Note: the PDK is modified. The flow below ran on IHP SG13G2 with a modified .lib file, in which the cells' delays, pin capacitances and power were randomly rescaled. The results are therefore not those of the original IHP SG13G2. The other PDK files (.lef, .gds, wire RC) are unchanged.

===== src/rtl/shift_seq_ctrl.sv =====
// Sequencing controller for a serial shift-register datapath: takes a parallel word over
// valid/ready, shifts it out LSB-first with a per-bit strobe, and captures the returning stream.
module shift_seq_ctrl #(
    parameter  int unsigned WIDTH = 6,
    parameter  int unsigned GAP   = 0,
    localparam int unsigned CNT_W = $clog2(WIDTH) + 1
) (
    input  logic             clk_i,
    input  logic             rst_i,
    input  logic [WIDTH-1:0] load_data_i,
    input  logic             load_valid_i,
    output logic             load_ready_o,
    input  logic             abort_i,
    output logic             ser_out_o,
    output logic             shift_en_o,
    input  logic             cap_in_i,
    output logic [WIDTH-1:0] cap_data_o,
    output logic             cap_valid_o,
    output logic             busy_o,
    output logic [CNT_W-1:0] bit_cnt_o
);

    typedef enum logic [1:0] {
        ST_IDLE  = 2'd0,
        ST_SHIFT = 2'd1,
        ST_GAP   = 2'd2
    } state_e;

    // The gap counter runs GAP-1 down to 0, giving exactly GAP idle cycles.
    localparam logic [3:0]       GAP_LOAD = (GAP > 0) ? 4'(GAP - 1) : 4'd0;
    localparam logic [CNT_W-1:0] LAST_CNT = CNT_W'(WIDTH - 1);

    state_e           state_q;
    logic [WIDTH-1:0] shreg_q;
    logic [WIDTH-1:0] cap_sh_q;
    logic [WIDTH-1:0] cap_data_q;
    logic [CNT_W-1:0] bit_cnt_q;
    logic [3:0]       gap_q;
    logic             ser_out_q;
    logic             shift_en_q;
    logic             cap_valid_q;
    logic             busy_q;

    logic [WIDTH-1:0] shreg_d;
    logic [WIDTH-1:0] cap_sh_d;
    logic [CNT_W-1:0] bit_cnt_d;
    logic             last_bit;

    // NOTE: every always_comb output gets a default on entry so no path can infer a latch.
    always_comb begin
        shreg_d   = {1'b0, shreg_q[WIDTH-1:1]};
        cap_sh_d  = {cap_in_i, cap_sh_q[WIDTH-1:1]};
        bit_cnt_d = bit_cnt_q + CNT_W'(1);
        last_bit  = (bit_cnt_q == LAST_CNT);
    end

    // NOTE: sequential state uses non-blocking assignments only, so every flop samples
    // pre-edge values regardless of statement order.
    always_ff @(posedge clk_i) begin
        if (rst_i) begin
            state_q     <= ST_IDLE;
            shreg_q     <= '0;
            cap_sh_q    <= '0;
            cap_data_q  <= '0;
            bit_cnt_q   <= '0;
            gap_q       <= '0;
            ser_out_q   <= 1'b0;
            shift_en_q  <= 1'b0;
            cap_valid_q <= 1'b0;
            busy_q      <= 1'b0;
        end else begin
            cap_valid_q <= 1'b0;
            case (state_q)
                ST_IDLE: begin
                    if (load_valid_i) begin
                        state_q    <= ST_SHIFT;
                        shreg_q    <= load_data_i;
                        ser_out_q  <= load_data_i[0];
                        shift_en_q <= 1'b1;
                        busy_q     <= 1'b1;
                        bit_cnt_q  <= '0;
                    end
                end

                ST_SHIFT: begin
                    if (abort_i) begin
                        // Abort beats completion: the partial capture is discarded.
                        state_q    <= ST_IDLE;
                        ser_out_q  <= 1'b0;
                        shift_en_q <= 1'b0;
                        busy_q     <= 1'b0;
                        bit_cnt_q  <= '0;
                    end else begin
                        shreg_q   <= shreg_d;
                        cap_sh_q  <= cap_sh_d;
                        bit_cnt_q <= bit_cnt_d;
                        if (last_bit) begin
                            cap_data_q  <= cap_sh_d;
                            cap_valid_q <= 1'b1;
                            ser_out_q   <= 1'b0;
                            shift_en_q  <= 1'b0;
                            if (GAP > 0) begin
                                state_q <= ST_GAP;
                                gap_q   <= GAP_LOAD;
                            end else begin
                                state_q <= ST_IDLE;
                                busy_q  <= 1'b0;
                            end
                        end else begin
                            ser_out_q <= shreg_d[0];
                        end
                    end
                end

                ST_GAP: begin
                    if (abort_i) begin
                        state_q   <= ST_IDLE;
                        busy_q    <= 1'b0;
                        bit_cnt_q <= '0;
                    end else if (gap_q == 4'd0) begin
                        state_q <= ST_IDLE;
                        busy_q  <= 1'b0;
                    end else begin
                        gap_q <= gap_q - 4'd1;
                    end
                end

                default: begin
                    state_q    <= ST_IDLE;
                    ser_out_q  <= 1'b0;
                    shift_en_q <= 1'b0;
                    busy_q     <= 1'b0;
                end
            endcase
        end
    end

    // Ready is the only combinational output so a handshake can complete in the IDLE cycle.
    assign load_ready_o = (state_q == ST_IDLE) && !rst_i;
    assign ser_out_o    = ser_out_q;
    assign shift_en_o   = shift_en_q;
    assign cap_data_o   = cap_data_q;
    assign cap_valid_o  = cap_valid_q;
    assign busy_o       = busy_q;
    assign bit_cnt_o    = bit_cnt_q;

endmodule


===== config.mk =====
export PLATFORM = ihp-sg13g2
export DESIGN_NAME = shift_seq_ctrl
export DESIGN_NICKNAME = d
export VERILOG_FILES = /design/src/rtl/shift_seq_ctrl.sv
export SDC_FILE = /design/constraint.sdc
export NUM_CORES = 1
export LEC_CHECK = 0
export BUFFER_PORTS_ARGS = -buffer_cell sg13g2_buf_2
export CAP_MARGIN = 10
export CORE_UTILIZATION = 30
export DETAILED_ROUTE_END_ITERATION = 16
export LIB_FILES = /design/modified/sg13g2_stdcell_typ_1p20V_25C.lib
export SETUP_SLACK_MARGIN = 0.5
export SLEW_MARGIN = 20
export SYNTH_ARGS = -nofsm -noshare
export SYNTH_HDL_FRONTEND = slang
export SYNTH_SLANG_ARGS = --single-unit

===== constraint.sdc =====
create_clock -name clk_i -period 0.8 [get_ports clk_i]
set_input_delay 0.08 -clock clk_i [delete_from_list [all_inputs] [get_ports clk_i]]
set_output_delay 0.08 -clock clk_i [all_outputs]
set_load 0.05 [all_outputs]

===== ihp-sg13g2_excerpts/config.mk =====
# From ihp-sg13g2/config.mk (excerpt)
# The design's config.mk overrides what is set with ?=.
export DONT_USE_CELLS += \
sg13g2_lgcp_1 \
sg13g2_sighold \
sg13g2_slgcp_1 \
sg13g2_dfrbp_2
export IO_PLACER_V ?= Metal2
export IO_PLACER_H ?= Metal3
export MIN_ROUTING_LAYER    ?= Metal2
export MAX_ROUTING_LAYER    ?= Metal5

===== ihp-sg13g2_excerpts/tech.lef =====
# From ihp-sg13g2/lef/sg13g2_tech.lef (excerpt)
LAYER Metal1
  TYPE ROUTING ;
  DIRECTION HORIZONTAL ;
  PITCH 0.42 ;
  WIDTH 0.16 ;
END Metal1
LAYER Metal2
  TYPE ROUTING ;
  DIRECTION VERTICAL ;
  PITCH 0.48 ;
  WIDTH 0.20 ;
END Metal2
LAYER Metal3
  TYPE ROUTING ;
  DIRECTION HORIZONTAL ;
  PITCH 0.42 ;
  WIDTH 0.20 ;
END Metal3
LAYER Metal4
  TYPE ROUTING ;
  DIRECTION VERTICAL ;
  PITCH 0.48 ;
  WIDTH 0.20 ;
END Metal4
LAYER Metal5
  TYPE ROUTING ;
  DIRECTION HORIZONTAL ;
  PITCH 0.42 ;
  WIDTH 0.20 ;
END Metal5
# From ihp-sg13g2/lef/sg13g2_stdcell.lef (excerpt)
SITE CoreSite
  CLASS CORE ;
  SIZE 0.48 BY 3.78 ;
END CoreSite

===== ihp-sg13g2_excerpts/setRC.tcl =====
# From ihp-sg13g2/setRC.tcl (excerpt)
# Resistance in kohm and capacitance in pF, per um of wire. Final timing uses extracted values instead.
set_layer_rc -layer Metal2 -resistance 2.53519E-03 -capacitance 1.69121E-04
set_layer_rc -layer Metal3 -resistance 1.54329E-03 -capacitance 1.82832E-04
set_layer_rc -layer Metal4 -resistance 6.31424E-04 -capacitance 1.66454E-04
set_layer_rc -layer Metal5 -resistance 6.84051E-04 -capacitance 8.57431E-05
set_wire_rc -signal -resistance 2.07259E-03 -capacitance 1.73072E-04
set_wire_rc -clock -resistance 2.48603E-03 -capacitance 1.44812E-04

===== ihp-sg13g2_excerpts/modified/cells.lib =====
/* Modified .lib (not the original IHP SG13G2 values) */
/* An excerpt, not the whole library; the values are the modified ones that the flow read. It holds,
   for a selection of cell families, the type with the most total area after synthesis of the first
   run. It also covers part of the worst setup path after synthesis of the first run. Some of that
   path's arcs have their delay table, with only the index points near the path's slews and loads.
   Further tables are examples, with their first few index points only. Other cells, attributes and
   tables are omitted. */
/* /design/modified/sg13g2_stdcell_typ_1p20V_25C.lib (modified) */
library (sg13g2_stdcell_typ_1p20V_25C) {
  delay_model : table_lookup;
  capacitive_load_unit (1,pf);
  leakage_power_unit : "1pW";
  time_unit : "1ns";
  voltage_unit : "1V";
  nom_voltage : 1.2;
  power_lut_template (POWER_7x7ds1) {
    variable_1 : input_transition_time;
    variable_2 : total_output_net_capacitance;
  }
  lu_table_template (TIMING_DELAY_7x7ds1) {
    variable_1 : input_net_transition;
    variable_2 : total_output_net_capacitance;
  }
  power_lut_template (passive_POWER_7x1ds1) {
    variable_1 : input_transition_time;
  }
  cell (sg13g2_a21oi_1) {
    area : 9.072;
    cell_leakage_power : 114.477;
    pin (Y) {
      direction : "output";
      function : "!((A1*A2)+B1)";
      timing () {
        related_pin : "A2";
        timing_sense : negative_unate;
        timing_type : combinational;
        cell_fall (TIMING_DELAY_7x7ds1) {
          index_1 ("0.0186, 0.0966");
          index_2 ("0.001, 0.0234");
          values ( \
            "0.0389165, 0.123036", \
            "0.0645474, 0.156269" \
          );
        }
      }
      internal_power () {
        related_pin : "B1";
        rise_power (POWER_7x7ds1) {
          index_1 ("0.0186, 0.0966, 0.174");
          index_2 ("0.001, 0.0234");
          values ( \
            "0.00191816, 0.00230087", \
            "0.00186732, 0.00208801", \
            "0.00199903, 0.00202253" \
          );
        }
      }
    }
    pin (A1) {
      direction : "input";
      capacitance : 0.0046113;
      rise_capacitance : 0.00456846;
      fall_capacitance : 0.00465414;
    }
    pin (A2) {
      direction : "input";
      capacitance : 0.00466572;
      rise_capacitance : 0.0047366;
      fall_capacitance : 0.00459483;
    }
    pin (B1) {
      direction : "input";
      capacitance : 0.00440378;
      rise_capacitance : 0.00451166;
      fall_capacitance : 0.00429592;
    }
  }
  cell (sg13g2_and3_1) {
    area : 12.7008;
    cell_leakage_power : 152.528;
    pin (X) {
      direction : "output";
      function : "(A*B*C)";
      timing () {
        related_pin : "A";
        timing_sense : positive_unate;
        timing_type : combinational;
        cell_rise (TIMING_DELAY_7x7ds1) {
          index_1 ("0.0186, 0.0966");
          index_2 ("0.001, 0.0234, 0.039");
          values ( \
            "0.0548392, 0.10096, 0.127777", \
            "0.074237, 0.120669, 0.147662" \
          );
        }
      }
    }
    pin (A) {
      direction : "input";
      capacitance : 0.00289072;
      rise_capacitance : 0.0028826;
      fall_capacitance : 0.00289883;
    }
    pin (B) {
      direction : "input";
      capacitance : 0.00286643;
      rise_capacitance : 0.00291444;
      fall_capacitance : 0.00281841;
    }
    pin (C) {
      direction : "input";
      capacitance : 0.00287563;
      rise_capacitance : 0.00293734;
      fall_capacitance : 0.00281392;
    }
  }
  cell (sg13g2_buf_1) {
    area : 7.2576;
    cell_leakage_power : 72.8092;
    pin (X) {
      direction : "output";
      function : "A";
      timing () {
        related_pin : "A";
        timing_sense : positive_unate;
        timing_type : combinational;
        cell_rise (TIMING_DELAY_7x7ds1) {
          index_1 ("0.0186, 0.0966, 0.174");
          index_2 ("0.001, 0.0234");
          values ( \
            "0.0332996, 0.0772611", \
            "0.0555928, 0.0999828", \
            "0.069538, 0.114422" \
          );
        }
      }
    }
    pin (A) {
      direction : "input";
      capacitance : 0.00226339;
      rise_capacitance : 0.00229273;
      fall_capacitance : 0.00223405;
    }
  }
  cell (sg13g2_dfrbpq_1) {
    area : 48.9888;
    cell_leakage_power : 316.52;
    pin (Q) {
      direction : "output";
      function : "IQ";
      timing () {
        related_pin : "CLK";
        timing_sense : non_unate;
        timing_type : rising_edge;
        cell_rise (TIMING_DELAY_7x7ds1) {
          index_1 ("0.0186, 0.0966");
          index_2 ("0.039, 0.0648, 0.108, 0.18");
          values ( \
            "0.219844, 0.279496, 0.378716, 0.544033", \
            "0.251601, 0.310956, 0.410242, 0.575664" \
          );
        }
      }
    }
    pin (CLK) {
      direction : "input";
      capacitance : 0.00382216;
      rise_capacitance : 0.0040977;
      fall_capacitance : 0.00350069;
      internal_power () {
        rise_power (passive_POWER_7x1ds1) {
          index_1 ("0.0186, 0.0966, 0.174");
          values ( \
            "0.0145818, 0.0140719, 0.0141067" \
          );
        }
      }
    }
    pin (D) {
      direction : "input";
      capacitance : 0.00195908;
      rise_capacitance : 0.00194515;
      fall_capacitance : 0.00197301;
    }
    pin (RESET_B) {
      direction : "input";
      capacitance : 0.00701959;
      rise_capacitance : 0.00703329;
      fall_capacitance : 0.00700816;
    }
    ff (IQ,IQN) {
      clear : "RESET_B'";
      clocked_on : "CLK";
      next_state : "D";
    }
  }
  cell (sg13g2_inv_1) {
    area : 5.4432;
    cell_leakage_power : 62.3732;
    pin (Y) {
      direction : "output";
      function : "!(A)";
      timing () {
        related_pin : "A";
        timing_sense : negative_unate;
        timing_type : combinational;
        cell_rise (TIMING_DELAY_7x7ds1) {
          index_1 ("0.0186, 0.0966, 0.174");
          index_2 ("0.001, 0.0234");
          values ( \
            "0.0162461, 0.0670686", \
            "0.0314684, 0.100629", \
            "0.0390728, 0.127214" \
          );
        }
      }
    }
    pin (A) {
      direction : "input";
      capacitance : 0.0040431;
      rise_capacitance : 0.00411607;
      fall_capacitance : 0.00397015;
    }
  }
  cell (sg13g2_mux2_1) {
    area : 18.144;
    cell_leakage_power : 187.218;
    pin (X) {
      direction : "output";
      function : "(!S*A0)+(S*A1)";
      timing () {
        related_pin : "A0";
        timing_sense : positive_unate;
        timing_type : combinational;
        cell_rise (TIMING_DELAY_7x7ds1) {
          index_1 ("0.0186, 0.0966");
          index_2 ("0.001, 0.0234");
          values ( \
            "0.0489904, 0.092782", \
            "0.0710123, 0.11501" \
          );
        }
      }
    }
    pin (A0) {
      direction : "input";
      capacitance : 0.00289177;
      rise_capacitance : 0.00293593;
      fall_capacitance : 0.0028476;
    }
    pin (A1) {
      direction : "input";
      capacitance : 0.00299999;
      rise_capacitance : 0.00304398;
      fall_capacitance : 0.00295601;
    }
    pin (S) {
      direction : "input";
      capacitance : 0.00525232;
      rise_capacitance : 0.00530045;
      fall_capacitance : 0.00520419;
    }
  }
  cell (sg13g2_nand2_1) {
    area : 7.2576;
    cell_leakage_power : 65.8089;
    pin (Y) {
      direction : "output";
      function : "!(A*B)";
      timing () {
        related_pin : "B";
        timing_sense : negative_unate;
        timing_type : combinational;
        cell_rise (TIMING_DELAY_7x7ds1) {
          index_1 ("0.174, 0.3294, 0.6408");
          index_2 ("0.001, 0.0234");
          values ( \
            "0.0751692, 0.191634", \
            "0.0958192, 0.25348", \
            "0.121132, 0.343646" \
          );
        }
      }
      internal_power () {
        related_pin : "B";
        rise_power (POWER_7x7ds1) {
          index_1 ("0.0186, 0.0966, 0.174");
          index_2 ("0.001, 0.0234, 0.039");
          values ( \
            "0.00164961, 0.00177438, 0.00175351", \
            "0.0015206, 0.00165926, 0.00166365", \
            "0.00161898, 0.00160711, 0.00163849" \
          );
        }
      }
    }
    pin (A) {
      direction : "input";
      capacitance : 0.00331882;
      rise_capacitance : 0.00336679;
      fall_capacitance : 0.00327085;
    }
    pin (B) {
      direction : "input";
      capacitance : 0.00342484;
      rise_capacitance : 0.00356043;
      fall_capacitance : 0.00328923;
    }
  }
  cell (sg13g2_nand3_1) {
    area : 9.072;
    pin (Y) {
      direction : "output";
      function : "!(A*B*C)";
      timing () {
        related_pin : "A";
        timing_sense : negative_unate;
        timing_type : combinational;
        cell_fall (TIMING_DELAY_7x7ds1) {
          index_1 ("0.0186, 0.0966, 0.174");
          index_2 ("0.001, 0.0234, 0.039");
          values ( \
            "0.0500797, 0.205477, 0.311569", \
            "0.0791395, 0.247472, 0.354168", \
            "0.0976218, 0.287655, 0.396462" \
          );
        }
      }
    }
    pin (A) {
      direction : "input";
      capacitance : 0.00331174;
      rise_capacitance : 0.0033531;
      fall_capacitance : 0.00327037;
    }
    pin (B) {
      direction : "input";
      capacitance : 0.00346091;
      rise_capacitance : 0.00358215;
      fall_capacitance : 0.00333968;
    }
    pin (C) {
      direction : "input";
      capacitance : 0.00342605;
      rise_capacitance : 0.00356529;
      fall_capacitance : 0.0032868;
    }
  }
  cell (sg13g2_nor2_1) {
    area : 7.2576;
    cell_leakage_power : 50.5833;
    pin (Y) {
      direction : "output";
      function : "!(A+B)";
    }
    pin (A) {
      direction : "input";
      capacitance : 0.00346638;
      rise_capacitance : 0.00343389;
      fall_capacitance : 0.00349887;
    }
    pin (B) {
      direction : "input";
      capacitance : 0.00332773;
      rise_capacitance : 0.00341176;
      fall_capacitance : 0.00324369;
    }
  }
  cell (sg13g2_nor2b_2) {
    area : 12.7008;
    pin (Y) {
      direction : "output";
      function : "!(A+!B_N)";
      timing () {
        related_pin : "B_N";
        timing_sense : positive_unate;
        timing_type : combinational;
        cell_rise (TIMING_DELAY_7x7ds1) {
          index_1 ("0.174, 0.3294");
          index_2 ("0.001, 0.0468");
          values ( \
            "0.107791, 0.211406", \
            "0.135961, 0.240792" \
          );
        }
      }
    }
    pin (A) {
      direction : "input";
      capacitance : 0.00646568;
      rise_capacitance : 0.0066439;
      fall_capacitance : 0.00628748;
    }
    pin (B_N) {
      direction : "input";
      capacitance : 0.00305574;
      rise_capacitance : 0.00310652;
      fall_capacitance : 0.00300495;
    }
  }
  cell (sg13g2_or2_1) {
    area : 9.072;
    cell_leakage_power : 86.1713;
    pin (X) {
      direction : "output";
      function : "(A+B)";
      timing () {
        related_pin : "A";
        timing_sense : positive_unate;
        timing_type : combinational;
        cell_rise (TIMING_DELAY_7x7ds1) {
          index_1 ("0.0186, 0.0966");
          index_2 ("0.001, 0.0234, 0.039");
          values ( \
            "0.062567, 0.135799, 0.184009", \
            "0.103819, 0.177631, 0.225901" \
          );
        }
      }
    }
    pin (A) {
      direction : "input";
      capacitance : 0.00362906;
      rise_capacitance : 0.00361517;
      fall_capacitance : 0.00364294;
    }
    pin (B) {
      direction : "input";
      capacitance : 0.00337677;
      rise_capacitance : 0.00345297;
      fall_capacitance : 0.00330055;
    }
  }
  cell (sg13g2_tiehi) {
    area : 7.2576;
    cell_leakage_power : 59.2274;
    pin (L_HI) {
      direction : "output";
      function : "1";
    }
  }
  cell (sg13g2_xnor2_1) {
    area : 14.5152;
    cell_leakage_power : 134.389;
    pin (Y) {
      direction : "output";
      function : "!(A^B)";
      timing () {
        related_pin : "A";
        timing_sense : non_unate;
        timing_type : combinational;
        cell_rise (TIMING_DELAY_7x7ds1) {
          index_1 ("0.0186, 0.0966");
          index_2 ("0.001, 0.0234");
          values ( \
            "0.0342695, 0.117441", \
            "0.0516208, 0.137707" \
          );
        }
      }
    }
    pin (A) {
      direction : "input";
      capacitance : 0.0081516;
      rise_capacitance : 0.00819972;
      fall_capacitance : 0.00810347;
    }
    pin (B) {
      direction : "input";
      capacitance : 0.00737805;
      rise_capacitance : 0.00740893;
      fall_capacitance : 0.00734716;
    }
  }
}

(results with the modified .lib)
Yosys cells after proc, flatten, opt, wreduce, memory -nomap -nowiden
Index checks and enable logic that the tools add are counted.

cells by class
  add/sub/neg operators = 2
  equal/unequal tests = 8
  muxes and demuxes = 25
  bitwise operators = 4
  reductions and logical operators = 15

operators with widths
  cell                 number
  $reduce_and 3->1     6
  $mux 4               3
  $mux 6               2
  $pmux 4 s3           1
  $pmux 6 s2           1
  $mux 2               5
  $mux 1               9
  $pmux 1 s3           3
  $ne 2x2->1 const B   3
  $ne 3x3->1 const B   2
  $pmux 2 s3           1
  $add 4x1->4 const B  1
  $eq 4x3->1 const B   1
  $logic_not 4->1      1
  $not 1->1            4
  $reduce_and 2->1     2
  $sub 4x1->4 const B  1
  $reduce_bool 3->1    1
  $reduce_or 3->1      1
  $eq 2x1->1 const B   1
  $eq 2x2->1 const B   1
  $logic_not 2->1      1
  $reduce_bool 2->1    1
  $logic_and 1x1->1    1
  $logic_not 1->1      1

word-level totals
  register bits = 32
  input bits = 11
  output and inout bits = 15
  word-level logic and storage cells = 64

Depth between registers and ports, before layout
Gate-level depths: netlist of the first run.

  depth in word-level cells = 4
  depth in mapped cells = 6
  mapped depth without buffers = 4

Worst setup path after synthesis of the first run
Ideal clock, no wire load.

  path kind = reg-to-reg
  start = reg shift_en_o (netlist name)
  end = reg cap_data_q[0] (netlist: cap_data_o[0])
  library setup time = 0.103 ns
  arrival = 0.798 ns
  required time = 0.697 ns
  slack = -0.101 ns
  cell stages (with the launch flop) = 5
  path buffers = 0
  clock period less this slack = 0.901 ns
  cells stage by stage = dfrbpq_1 > nor2b_2 > nand3_1 > nand2_1 > a21oi_1

RTL lines
  element               RTL line  RTL
  end signal, assigned  98        cap_data_q <= cap_sh_d;
  end, declared         36        logic [WIDTH-1:0] cap_data_q;

Use of the excerpt's cells after synthesis of the first run
instances and area
  cell             number  total area (sq um)
  dfrbpq_1         23      1,126.7
  nand2_1          23      166.9
  a21oi_1          17      154.2
  nor2_1           19      137.9
  mux2_1           4       72.6
  buf_1            6       43.5
  xnor2_1          2       29.0
  inv_1            4       21.8
  nand3_1          2       18.1
  or2_1            2       18.1
  and3_1           1       12.7
  nor2b_2          1       12.7
  tiehi            1       7.3
  other types (9)  17      170.5
  all cells        122     1,992.2

Cell delays on the worst setup path before layout of the first run
Ideal clock, no wire load.

launch
  path kind = reg-to-reg
  clock arrival at the launching flip-flop = 0.0000 ns

arc by arc
  cell      arc       edge in and out  input transition (ns)  fanout  load capacitance (pF)  cell delay (ns)  output arrival (ns)
  dfrbpq_1  CLK -> Q  rise -> rise     0.0000                 7       0.0710                 0.2863           0.2863
  nor2b_2   B_N -> Y  rise -> rise     0.2441                 2       0.0056                 0.1311           0.4174
  nand3_1   A -> Y    rise -> fall     0.0354                 7       0.0230                 0.2115           0.6289
  nand2_1   B -> Y    fall -> rise     0.2374                 1       0.0047                 0.1058           0.7347
  a21oi_1   A2 -> Y   rise -> fall     0.0810                 1       0.0020                 0.0634           0.7981

end of the path
  arrival = 0.7981 ns
  required time = 0.6968 ns
  slack = -0.1013 ns

(results with the modified .lib)
==> reports/results.tsv, run 1 <==
metric	value	unit
power_frac_clock	19.8	%
synth_area_leaders	dfrbpq_1 (57%), nand2_1 (8.4%), a21oi_1 (7.7%), nor2_1 (6.9%), nor3_1 (4.1%)	
route.vias.total	1050	
yosysSeqAreaShare	56.6	%
core	6440	µm²
path_clk_slew	0.03	ns
grt_usage	4.62	%
gp_routability_congestion	0.481	
grt_overflow_total	0	
ys_ff_latch	23	
power.share.sequential	67.8	%
critPathCaptureType	flip-flop	
drc_errors	0	
netlist_instances	122	
synth.largest_area_cell	dfrbpq_1	
routed_wl	4690	µm
r2r_end	cap_sh_q[4]$_SDFFE_PP0P_	
crit_type	reg -> reg	
drv_cap	0	
syn_to_final_growth	71.4	%
insertion_delay	0.13	ns
fp.dieH	116	µm
ff_latch_area	1150	µm²
worstPathArrival	0.73	ns
drv_fanout	0	
grt_pass1_vias	1029	
slowest_stage	dfrbpq_2	
drtIter0Drc	69	
n_fill_cell	348	
fin_nets	220	
syn-cell-area	1990	µm²
worstRegToRegCells	6	
tightestPinTransition	0.160	ns
ir_drop	10.1	mV
avgSynthCellArea	16.3	µm²
fin_crit	0.703	ns
nWellTaps	0	
io_buffers	25	
rows	21	
setup_viol	0	
layout.cells.non_filler	210	
h-tree-depth	2	
ff2ff_setup_slack	0.1	ns
finalHoldViolCount	0	
antenna_found_initial	0	
max_stage_delay	0.16	ns
slew_violations	0	
synth.top_cell.area_share	56.6	%
numClockSinks	23	
skew	0.00268	ns
timing.fmax	1.42	GHz
start_util	30.9	%
min_delay_path_depth	2	
worstPathRequired	0.82	ns
post-place-cells	171	
swShare	15.8	%
yosysUniqueCellTypes	22	
min_to	shreg_q[3]$_SDFFE_PP0P_	
dieArea	13600	µm²
switchingPower	0.498	mW
wl_per_cell	22.3	µm
grt_start_max_net_pins	9	
share_comb_of_total_power	12.4	%
grt_first_pass_wirelength	6630	µm
drt-pass1-iter-count	4	
yosys_warnings	1	
power_density	921	nW/µm²
cts_max_path_buffers	2	
power.static_leakage	209	nW
drive_above_1_share	48.6	%
die_x	116	µm
worstHoldPathType	in -> reg	
cp_cell_sequence	nor2b_2 > buf_1 > buf_2 > buf_8 > nand2_1 > a21oi_1	
status	finished, final reports clean	
stdcell_area	3410	µm²
worstSetupStartpointType	flip-flop	
rsz0062_at_grt	true	
ant_nets	0	
period_share	87.8	%
viasPerCell	5.00	
r2r-start	shift_en_o$_SDFFE_PP0P_	
crit_fanout	5	
cts_buffers	5	
slew-limit-headroom	93.6	%
n_antenna_cell	0	
ios	26	
dpl_cell_area	2420	µm²
multi_input_area	942	µm²
ctsRootBufferMaster	buf_4	
intPower	2.65	mW
place.detailed.hpwl	2670	µm
cts_tree	done	
hp-start	rst_i	
[synthesized netlist by cell type]
library cell / number
xnor2_1: 2
tiehi: 1
nand2b_2: 1
mux2_1: 4
nor2b_2: 1
or2_1: 2
nor4_1: 1
inv_1: 4
dfrbpq_1: 23
nand3_1: 2
nor2_2: 1
a22oi_1: 1
nor2b_1: 1
and2_1: 1
nor3_1: 9
buf_1: 6
and3_1: 1
buf_2: 1
nand2_1: 23
nor2_1: 19
xor2_1: 1
a21oi_1: 17
[critical path: cells and delay by family, from the launching register on]
kind / cells / cell delay [ns]
AND/OR/NAND/NOR: 2 / 0.19
buffers and inverters: 3 / 0.17
AO/OA/AOI/OAI: 1 / 0.08
flip-flops: 1 / 0.16
[worst max-delay path by stage]
stage                                 start                         end  slack [ns]  cells after the start
finish              shift_en_o$_SDFFE_PP0P_    cap_sh_q[4]$_SDFFE_PP0P_         0.1                      6
global route        shift_en_o$_SDFFE_PP0P_    cap_sh_q[5]$_SDFFE_PP0P_        0.04                      6
CTS                 shift_en_o$_SDFFE_PP0P_  cap_data_o[0]$_SDFFE_PP0P_        0.14                      5
detailed placement  shift_en_o$_SDFFE_PP0P_  cap_data_o[4]$_SDFFE_PP0P_        0.06                      5
global placement    shift_en_o$_SDFFE_PP0P_      ser_out_o$_SDFFE_PP0P_        0.03                      5
floorplan           shift_en_o$_SDFFE_PP0P_  cap_data_o[0]$_SDFFE_PP0P_      -0.003                      4
[area by class of cell]
cell class	instances	share of cell area [%]
multi-input combinational	87	27.6
sequential	23	33.7
timing repair buffer	65	30.5
inverter	4	0.638
clock inverter	1	0.159
tie	23	4.89
clock buffer	7	2.55
[what timing repair did]
action	CTS	global route
pin swaps	15	7
resized for setup	67	33
hold endpoints to repair	0	0
setup endpoints to repair	38	38
hold buffers	0	0
setup buffers	15	16
[power by group through the flow]
| stage | sequential, mW | combinational [mW] | clock (mW) |
|---|---|---|---|
| 2_1_floorplan | 2.16 | 0.123 | 0 |
| 3_3_place_gp | 2.15 | 0.202 | 0 |
| 3_5_place_dp | 2.15 | 0.202 | 0 |
| 4_1_cts | 2.13 | 0.291 | 0.642 |
| 5_1_grt | 2.13 | 0.418 | 0.691 |
| 6_report | 2.13 | 0.391 | 0.621 |
[registers in the layout, indices dropped and copies added (netlist names)]
| signal | flops |
|---|---|
| cap_data_o | 6 |
| cap_sh_q | 5 |
| shreg_q | 5 |
| bit_cnt_o | 4 |
| cap_valid_o | 1 |
| ser_out_o | 1 |
| shift_en_o | 1 |
[layout by cell type, fill, tap and decap left out, types with 2 or more instances in the layout]
cell and count:
a21oi_1 12, a21oi_2 5, buf_1 19, buf_16 5, buf_2 21, buf_4 7
buf_8 20, dfrbpq_1 10, dfrbpq_2 13, inv_1 5, mux2_1 4, nand2_1 13
nand2_2 10, nand3_1 2, nor2_1 10, nor2_2 10, nor3_1 2, nor3_2 7
or2_1 2, tiehi 23, xnor2_1 2
[metal layers]
layer / vias up / routed length, µm / part of all wire (%) / track usage [%]
Metal5: - / 0 / 0 / 0
Metal4: 0 / 168 / 3.6 / 0
Metal3: 24 / 1880 / 40 / 6.79
Metal2: 458 / 2650 / 56 / 12.5
Metal1: 568 / - / - / -
[metrics by stage]
stage | total power [mW] | setup TNS, ns | setup WS [ns] | hold WS, ns | utilization (%)
floorplan | 2.29 | -0.0155 | -0.00259 | 0.184 | -
global placement | 2.35 | 0 | 0.0348 | 0.221 | 37.5
detailed placement | 2.35 | 0 | 0.0602 | 0.230 | 37.5
CTS | 3.06 | 0 | 0.142 | 0.101 | 47.6
global route | 3.24 | 0 | 0.0356 | 0.105 | 53.0
finish | 3.14 | 0 | 0.0974 | 0.102 | 53.0
[cell families (layout without fill, tap and decap cells)]
group	Yosys count	count (layout)	share of synthesized area (%)
compound gates	18	18	8.29
xor+xnor	3	3	2.19
buf+inv	11	77	3.73
flops	23	23	56.6
mux	4	4	3.64
other cells	1	23	0.364
simple gates	62	62	25.2
Power figures use the tool's default switching activity.
==> run 2, diff against run 1 <==
RECOVER_POWER = 100   (was default)
SLEW_MARGIN = default   (was 20)
(results with the modified .lib)
==> reports/results.tsv, run 2 (synthesized netlist as in run 1, its figures left out) <==
metric	value	unit	change
finalHoldViolCount	0		unchanged
max_stage_delay	0.16	ns	about the same
core	6440	µm²	unchanged
cts_max_path_buffers	2		unchanged
fin_crit	0.712	ns	was 0.703 ns
stdcell_area	3340	µm²	was 3410 µm²
tightestPinTransition	0.148	ns	was 0.160 ns
nWellTaps	0		unchanged
slew_violations	0		unchanged
wl_metal4	157	µm	was 168 µm
route.vias.total	1067		was 1050
gp_routability_congestion	0.481		unchanged
slew-limit-headroom	94.1	%	was 93.6%
antenna_found_initial	0		unchanged
period_share	88.9	%	was 87.8%
fp.dieH	116	µm	unchanged
drive_above_1_share	37.6	%	was 48.6%
drtIter0Drc	65		was 69
n_antenna_cell	0		unchanged
grt_start_max_net_pins	9		unchanged
ir_drop	6.39	mV	was 10.1 mV
drt-pass1-iter-count	4		unchanged
cp_cell_sequence	nor2b_2 > buf_1 > buf_2 > buf_8 > nand2_1 > a21oi_1		unchanged
syn_to_final_growth	67.8	%	was 71.4%
power_density	937	nW/µm²	was 921 nW/µm²
cp_top_family	simple AND/OR/NAND/NOR gates		unchanged
grt_pass1_vias	1029		unchanged
setup_viol	0		unchanged
cp-startpoint	shift_en_o$_SDFFE_PP0P_		unchanged
path_clk_slew	0.03	ns	about the same
numClockSinks	23		unchanged
cts_tree	done		unchanged
critPathCaptureType	flip-flop		unchanged
slowest_stage	dfrbpq_1		was dfrbpq_2
routed-wl-metal3	1880	µm	about the same
wirelength_metal2	2670	µm	was 2650 µm
post-place-cells	171		unchanged
cts_buffers	5		unchanged
drv_cap	0		unchanged
start_util	30.9	%	unchanged
fin_nets	220		unchanged
grt_usage	4.62	%	unchanged
hp-start	rst_i		unchanged
place.detailed.hpwl	2670	µm	unchanged
layout.cells.non_filler	210		unchanged
dpl_cell_area	2420	µm²	unchanged
skew	0.00301	ns	was 0.00268 ns
largest_reg_flops	6		unchanged
worstSetupStartpointType	flip-flop		unchanged
status	finished, final reports clean		unchanged
worstPathRequired	0.83	ns	was 0.82 ns
dieArea	13600	µm²	unchanged
grt_overflow_total	0		unchanged
ant_nets	0		unchanged
io_buffers	25		unchanged
timing.fmax	1.41	GHz	was 1.42 GHz
ctsRootBufferMaster	buf_4		unchanged
final_cell_mix	tiehi (23), buf_1 (23), dfrbpq_1 (22), buf_8 (19)		was tiehi (23), buf_2 (21), buf_8 (20), buf_1 (19)
rsz0062_at_grt	true		unchanged
h-tree-depth	2		unchanged
worstPathArrival	0.74	ns	was 0.73 ns
rows	21		unchanged
viasPerCell	5.08		was 5.00
routed_wl	4710	µm	was 4690 µm
grt_first_pass_wirelength	6630	µm	unchanged
insertion_delay	0.13	ns	about the same
crit_fanout	5		unchanged
cts_hold_buf	0		unchanged
die_x	116	µm	unchanged
drc_errors	0		unchanged
power.static_leakage	211	nW	was 209 nW
drv_fanout	0		unchanged
ios	26		unchanged
wl_per_cell	22.4	µm	was 22.3 µm
crit_type	reg -> reg		unchanged
worstHoldPathType	in -> reg		unchanged
worst-path-buf-inv	3		unchanged
r2r-start	shift_en_o$_SDFFE_PP0P_		unchanged
-- run 2: cell type report --
class                           count  area, µm²
Tie cell                           23        167
Clock inverter                      1       5.44
Clock buffer                        7       87.1
Fill cell                         362       3100
Timing Repair Buffer               65       1020
Multi-Input combinational cell     87        913
Sequential cell                    23       1130
Inverter                            4       21.8
-- run 2: layer usage --
layer	share of wire, %	up-vias	global-route usage [%]
Metal2	57	464	12.5
Metal3	40	33	6.79
Metal4	3.3	0	0
Metal1	-	570	-
Metal5	0	-	0
-- run 2: metrics by stage --
step	hold slack, ns	setup slack [ns]	setup TNS (ns)	total power, mW	util (%)
finish	0.106	0.0885	0	3.13	51.9
global route	0.105	0.0204	0	3.23	51.9
CTS	0.101	0.142	0	3.06	47.6
detailed placement	0.230	0.0602	0	2.35	37.5
global placement	0.221	0.0348	0	2.35	37.5
floorplan	0.184	-0.00259	-0.0155	2.29	-
-- run 2: what timing repair did --
item                                    in CTS  in global routing
setup buffers                               15                 16
pin swaps                                   15                  7
gates resized for setup                     67                 33
endpoints found under the setup margin      38                 38
-- run 2: final timing paths --
check	end	slack [ns]	cells past startpoint
hold reg to reg	shreg_q[4]$_SDFFE_PP0P_	0.25	2
hold / removal	shreg_q[3]$_SDFFE_PP0P_	0.11	2
setup reg to reg	cap_sh_q[4]$_SDFFE_PP0P_	0.09	6
setup / recovery	cap_sh_q[4]$_SDFFE_PP0P_	0.09	6
-- run 2: power by group --
part | total (mW) | internal, mW | switching [mW]
clock network | 0.620 | 0.316 | 0.304
logic | 0.386 | 0.212 | 0.174
registers | 2.12 | 2.11 | 0.0166
==> run 3, diff against run 2 <==
==> constraint.sdc (replaced) <==
create_clock -name clk_i -period 0.8 [get_ports clk_i]
set_input_delay 0.04 -clock clk_i [delete_from_list [all_inputs] [get_ports clk_i]]
set_output_delay 0.04 -clock clk_i [all_outputs]
set_load 0.05 [all_outputs]
(results with the modified .lib)
==> reports/results.tsv, run 3 (synthesized netlist as in run 1, its figures left out) <==
metric	value	unit	change
status	finished, final reports clean		unchanged
n_fill_cell	364		was 362
io_buffers	25		unchanged
n_antenna_cell	0		unchanged
crit_fanout	4		was 5
layout.cells.non_filler	203		was 210
die_x	116	µm	unchanged
wl_per_cell	21.4	µm	was 22.4 µm
grt_start_max_net_pins	9		unchanged
rows	21		unchanged
cts_tree	done		unchanged
grt_pass1_vias	1034		was 1029
worstSetupStartpointType	flip-flop		unchanged
final_cell_mix	dfrbpq_1 (23), tiehi (23), buf_1 (20), buf_8 (19), nand2_1 (16)		was tiehi (23), buf_1 (23), dfrbpq_1 (22), buf_8 (19)
h-tree-depth	2		unchanged
grt_overflow_total	0		unchanged
ir_drop	6.06	mV	was 6.39 mV
dpl_cell_area	2410	µm²	was 2420 µm²
ant_nets	0		unchanged
numClockSinks	23		unchanged
critPathCaptureType	flip-flop		unchanged
cts_buffers	5		unchanged
drt-pass1-iter-count	4		unchanged
stdcell_area	3220	µm²	was 3340 µm²
drv_fanout	0		unchanged
viasPerCell	5.17		was 5.08
post-place-cells	171		unchanged
path_clk_slew	0.03	ns	about the same
ctsRootBufferMaster	buf_4		unchanged
slew-limit-headroom	94.0	%	was 94.1%
drc_errors	0		unchanged
drtIter0Drc	89		was 65
place.detailed.hpwl	2720	µm	was 2670 µm
grt_first_pass_wirelength	6440	µm	was 6630 µm
drv_cap	0		unchanged
routed_wl	4350	µm	was 4710 µm
dieArea	13600	µm²	unchanged
grt_usage	4.36	%	was 4.62%
period_share	87.5	%	was 88.9%
fin_crit	0.700	ns	was 0.712 ns
syn_to_final_growth	61.4	%	was 67.8%
drive_above_1_share	34.5	%	was 37.6%
antenna_found_initial	0		unchanged
rsz0062_at_grt	true		unchanged
slew_violations	0		unchanged
fp.dieH	116	µm	unchanged
setup_viol	0		unchanged
timing.fmax	1.43	GHz	was 1.41 GHz
hold_ws	0.0371	ns	was 0.106 ns
cts_max_path_buffers	2		unchanged
skew	0.00371	ns	was 0.00301 ns
core	6440	µm²	unchanged
route.vias.total	1049		was 1067
worstPathRequired	0.83	ns	about the same
tightestPinTransition	0.150	ns	was 0.148 ns
fin_nets	213		was 220
power.static_leakage	218	nW	was 211 nW
power_density	961	nW/µm²	was 937 nW/µm²
worstHoldPathType	in -> reg		unchanged
insertion_delay	0.13	ns	about the same
ios	26		unchanged
largest_reg_flops	6		unchanged
finalHoldViolCount	0		unchanged
gp_routability_congestion	0.478		was 0.481
crit_type	reg -> reg		unchanged
worstPathArrival	0.73	ns	was 0.74 ns
nWellTaps	0		unchanged
start_util	30.9	%	unchanged
[run 3: layer usage]
| layer | GRT usage (%) | wire [µm] |
|---|---|---|
| Metal2 | 11.9 | 2410 |
| Metal3 | 6.17 | 1670 |
| Metal4 | 0.210 | 272 |
| Metal5 | 0 | 0 |
[run 3: power breakdown]
group          internal [mW]  total (mW)  switching (mW)
Clock                  0.316       0.614           0.298
Sequential              2.11        2.12          0.0163
Combinational          0.191       0.351           0.160
Total                   2.61        3.09           0.474
[run 3: final timing paths]
| check | from | to | slack [ns] | depth (start not counted) |
|---|---|---|---|---|
| worst max-delay path | bit_cnt_o[0]$_SDFFE_PP0P_ | bit_cnt_o[3]$_SDFFE_PP0P_ | 0.1 | 5 |
| worst min register to register | shreg_q[2]$_SDFFE_PP0P_ | shreg_q[2]$_SDFFE_PP0P_ | 0.25 | 2 |
| worst max register to register | bit_cnt_o[0]$_SDFFE_PP0P_ | bit_cnt_o[3]$_SDFFE_PP0P_ | 0.1 | 5 |
| worst min-delay path | rst_i | bit_cnt_o[0]$_SDFFE_PP0P_ | 0.04 | 2 |
[run 3: what timing repair did]
item	CTS	global route
resized for setup	63	29
hold buffers	0	0
hold endpoints to repair	0	0
setup buffers	16	8
endpoints found under the setup margin	38	38
pin swaps	14	22
[run 3: layout make-up]
type	instances	area (µm²)	share of cell area [%]
Clock buffer	7	87.1	2.71
Clock inverter	1	5.44	0.169
Inverter	4	21.8	0.677
Multi-Input combinational cell	87	882	27.4
Sequential cell	23	1130	35.0
Tie cell	23	167	5.19
Timing Repair Buffer	58	925	28.8
[run 3: worst max-delay path, cell delays in order (launching register included)]
cell	delay (ns)
dfrbpq_1	0.19
buf_1	0.07
nand3_1	0.13
xnor2_1	0.09
a21oi_1	0.08
nor2_1	0.04
[run 3: per-stage QoR]
step | setup WS [ns] | total power [mW] | util, % | setup TNS (ns)
2_1_floorplan | -0.00259 | 2.28 | - | -0.0155
3_3_place_gp | 0.0922 | 2.35 | 37.5 | 0
3_5_place_dp | 0.0728 | 2.35 | 37.5 | 0
4_1_cts | 0.152 | 3.05 | 47.3 | 0
5_1_grt | 0.0579 | 3.19 | 49.9 | 0
6_report | 0.0997 | 3.09 | 49.9 | 0
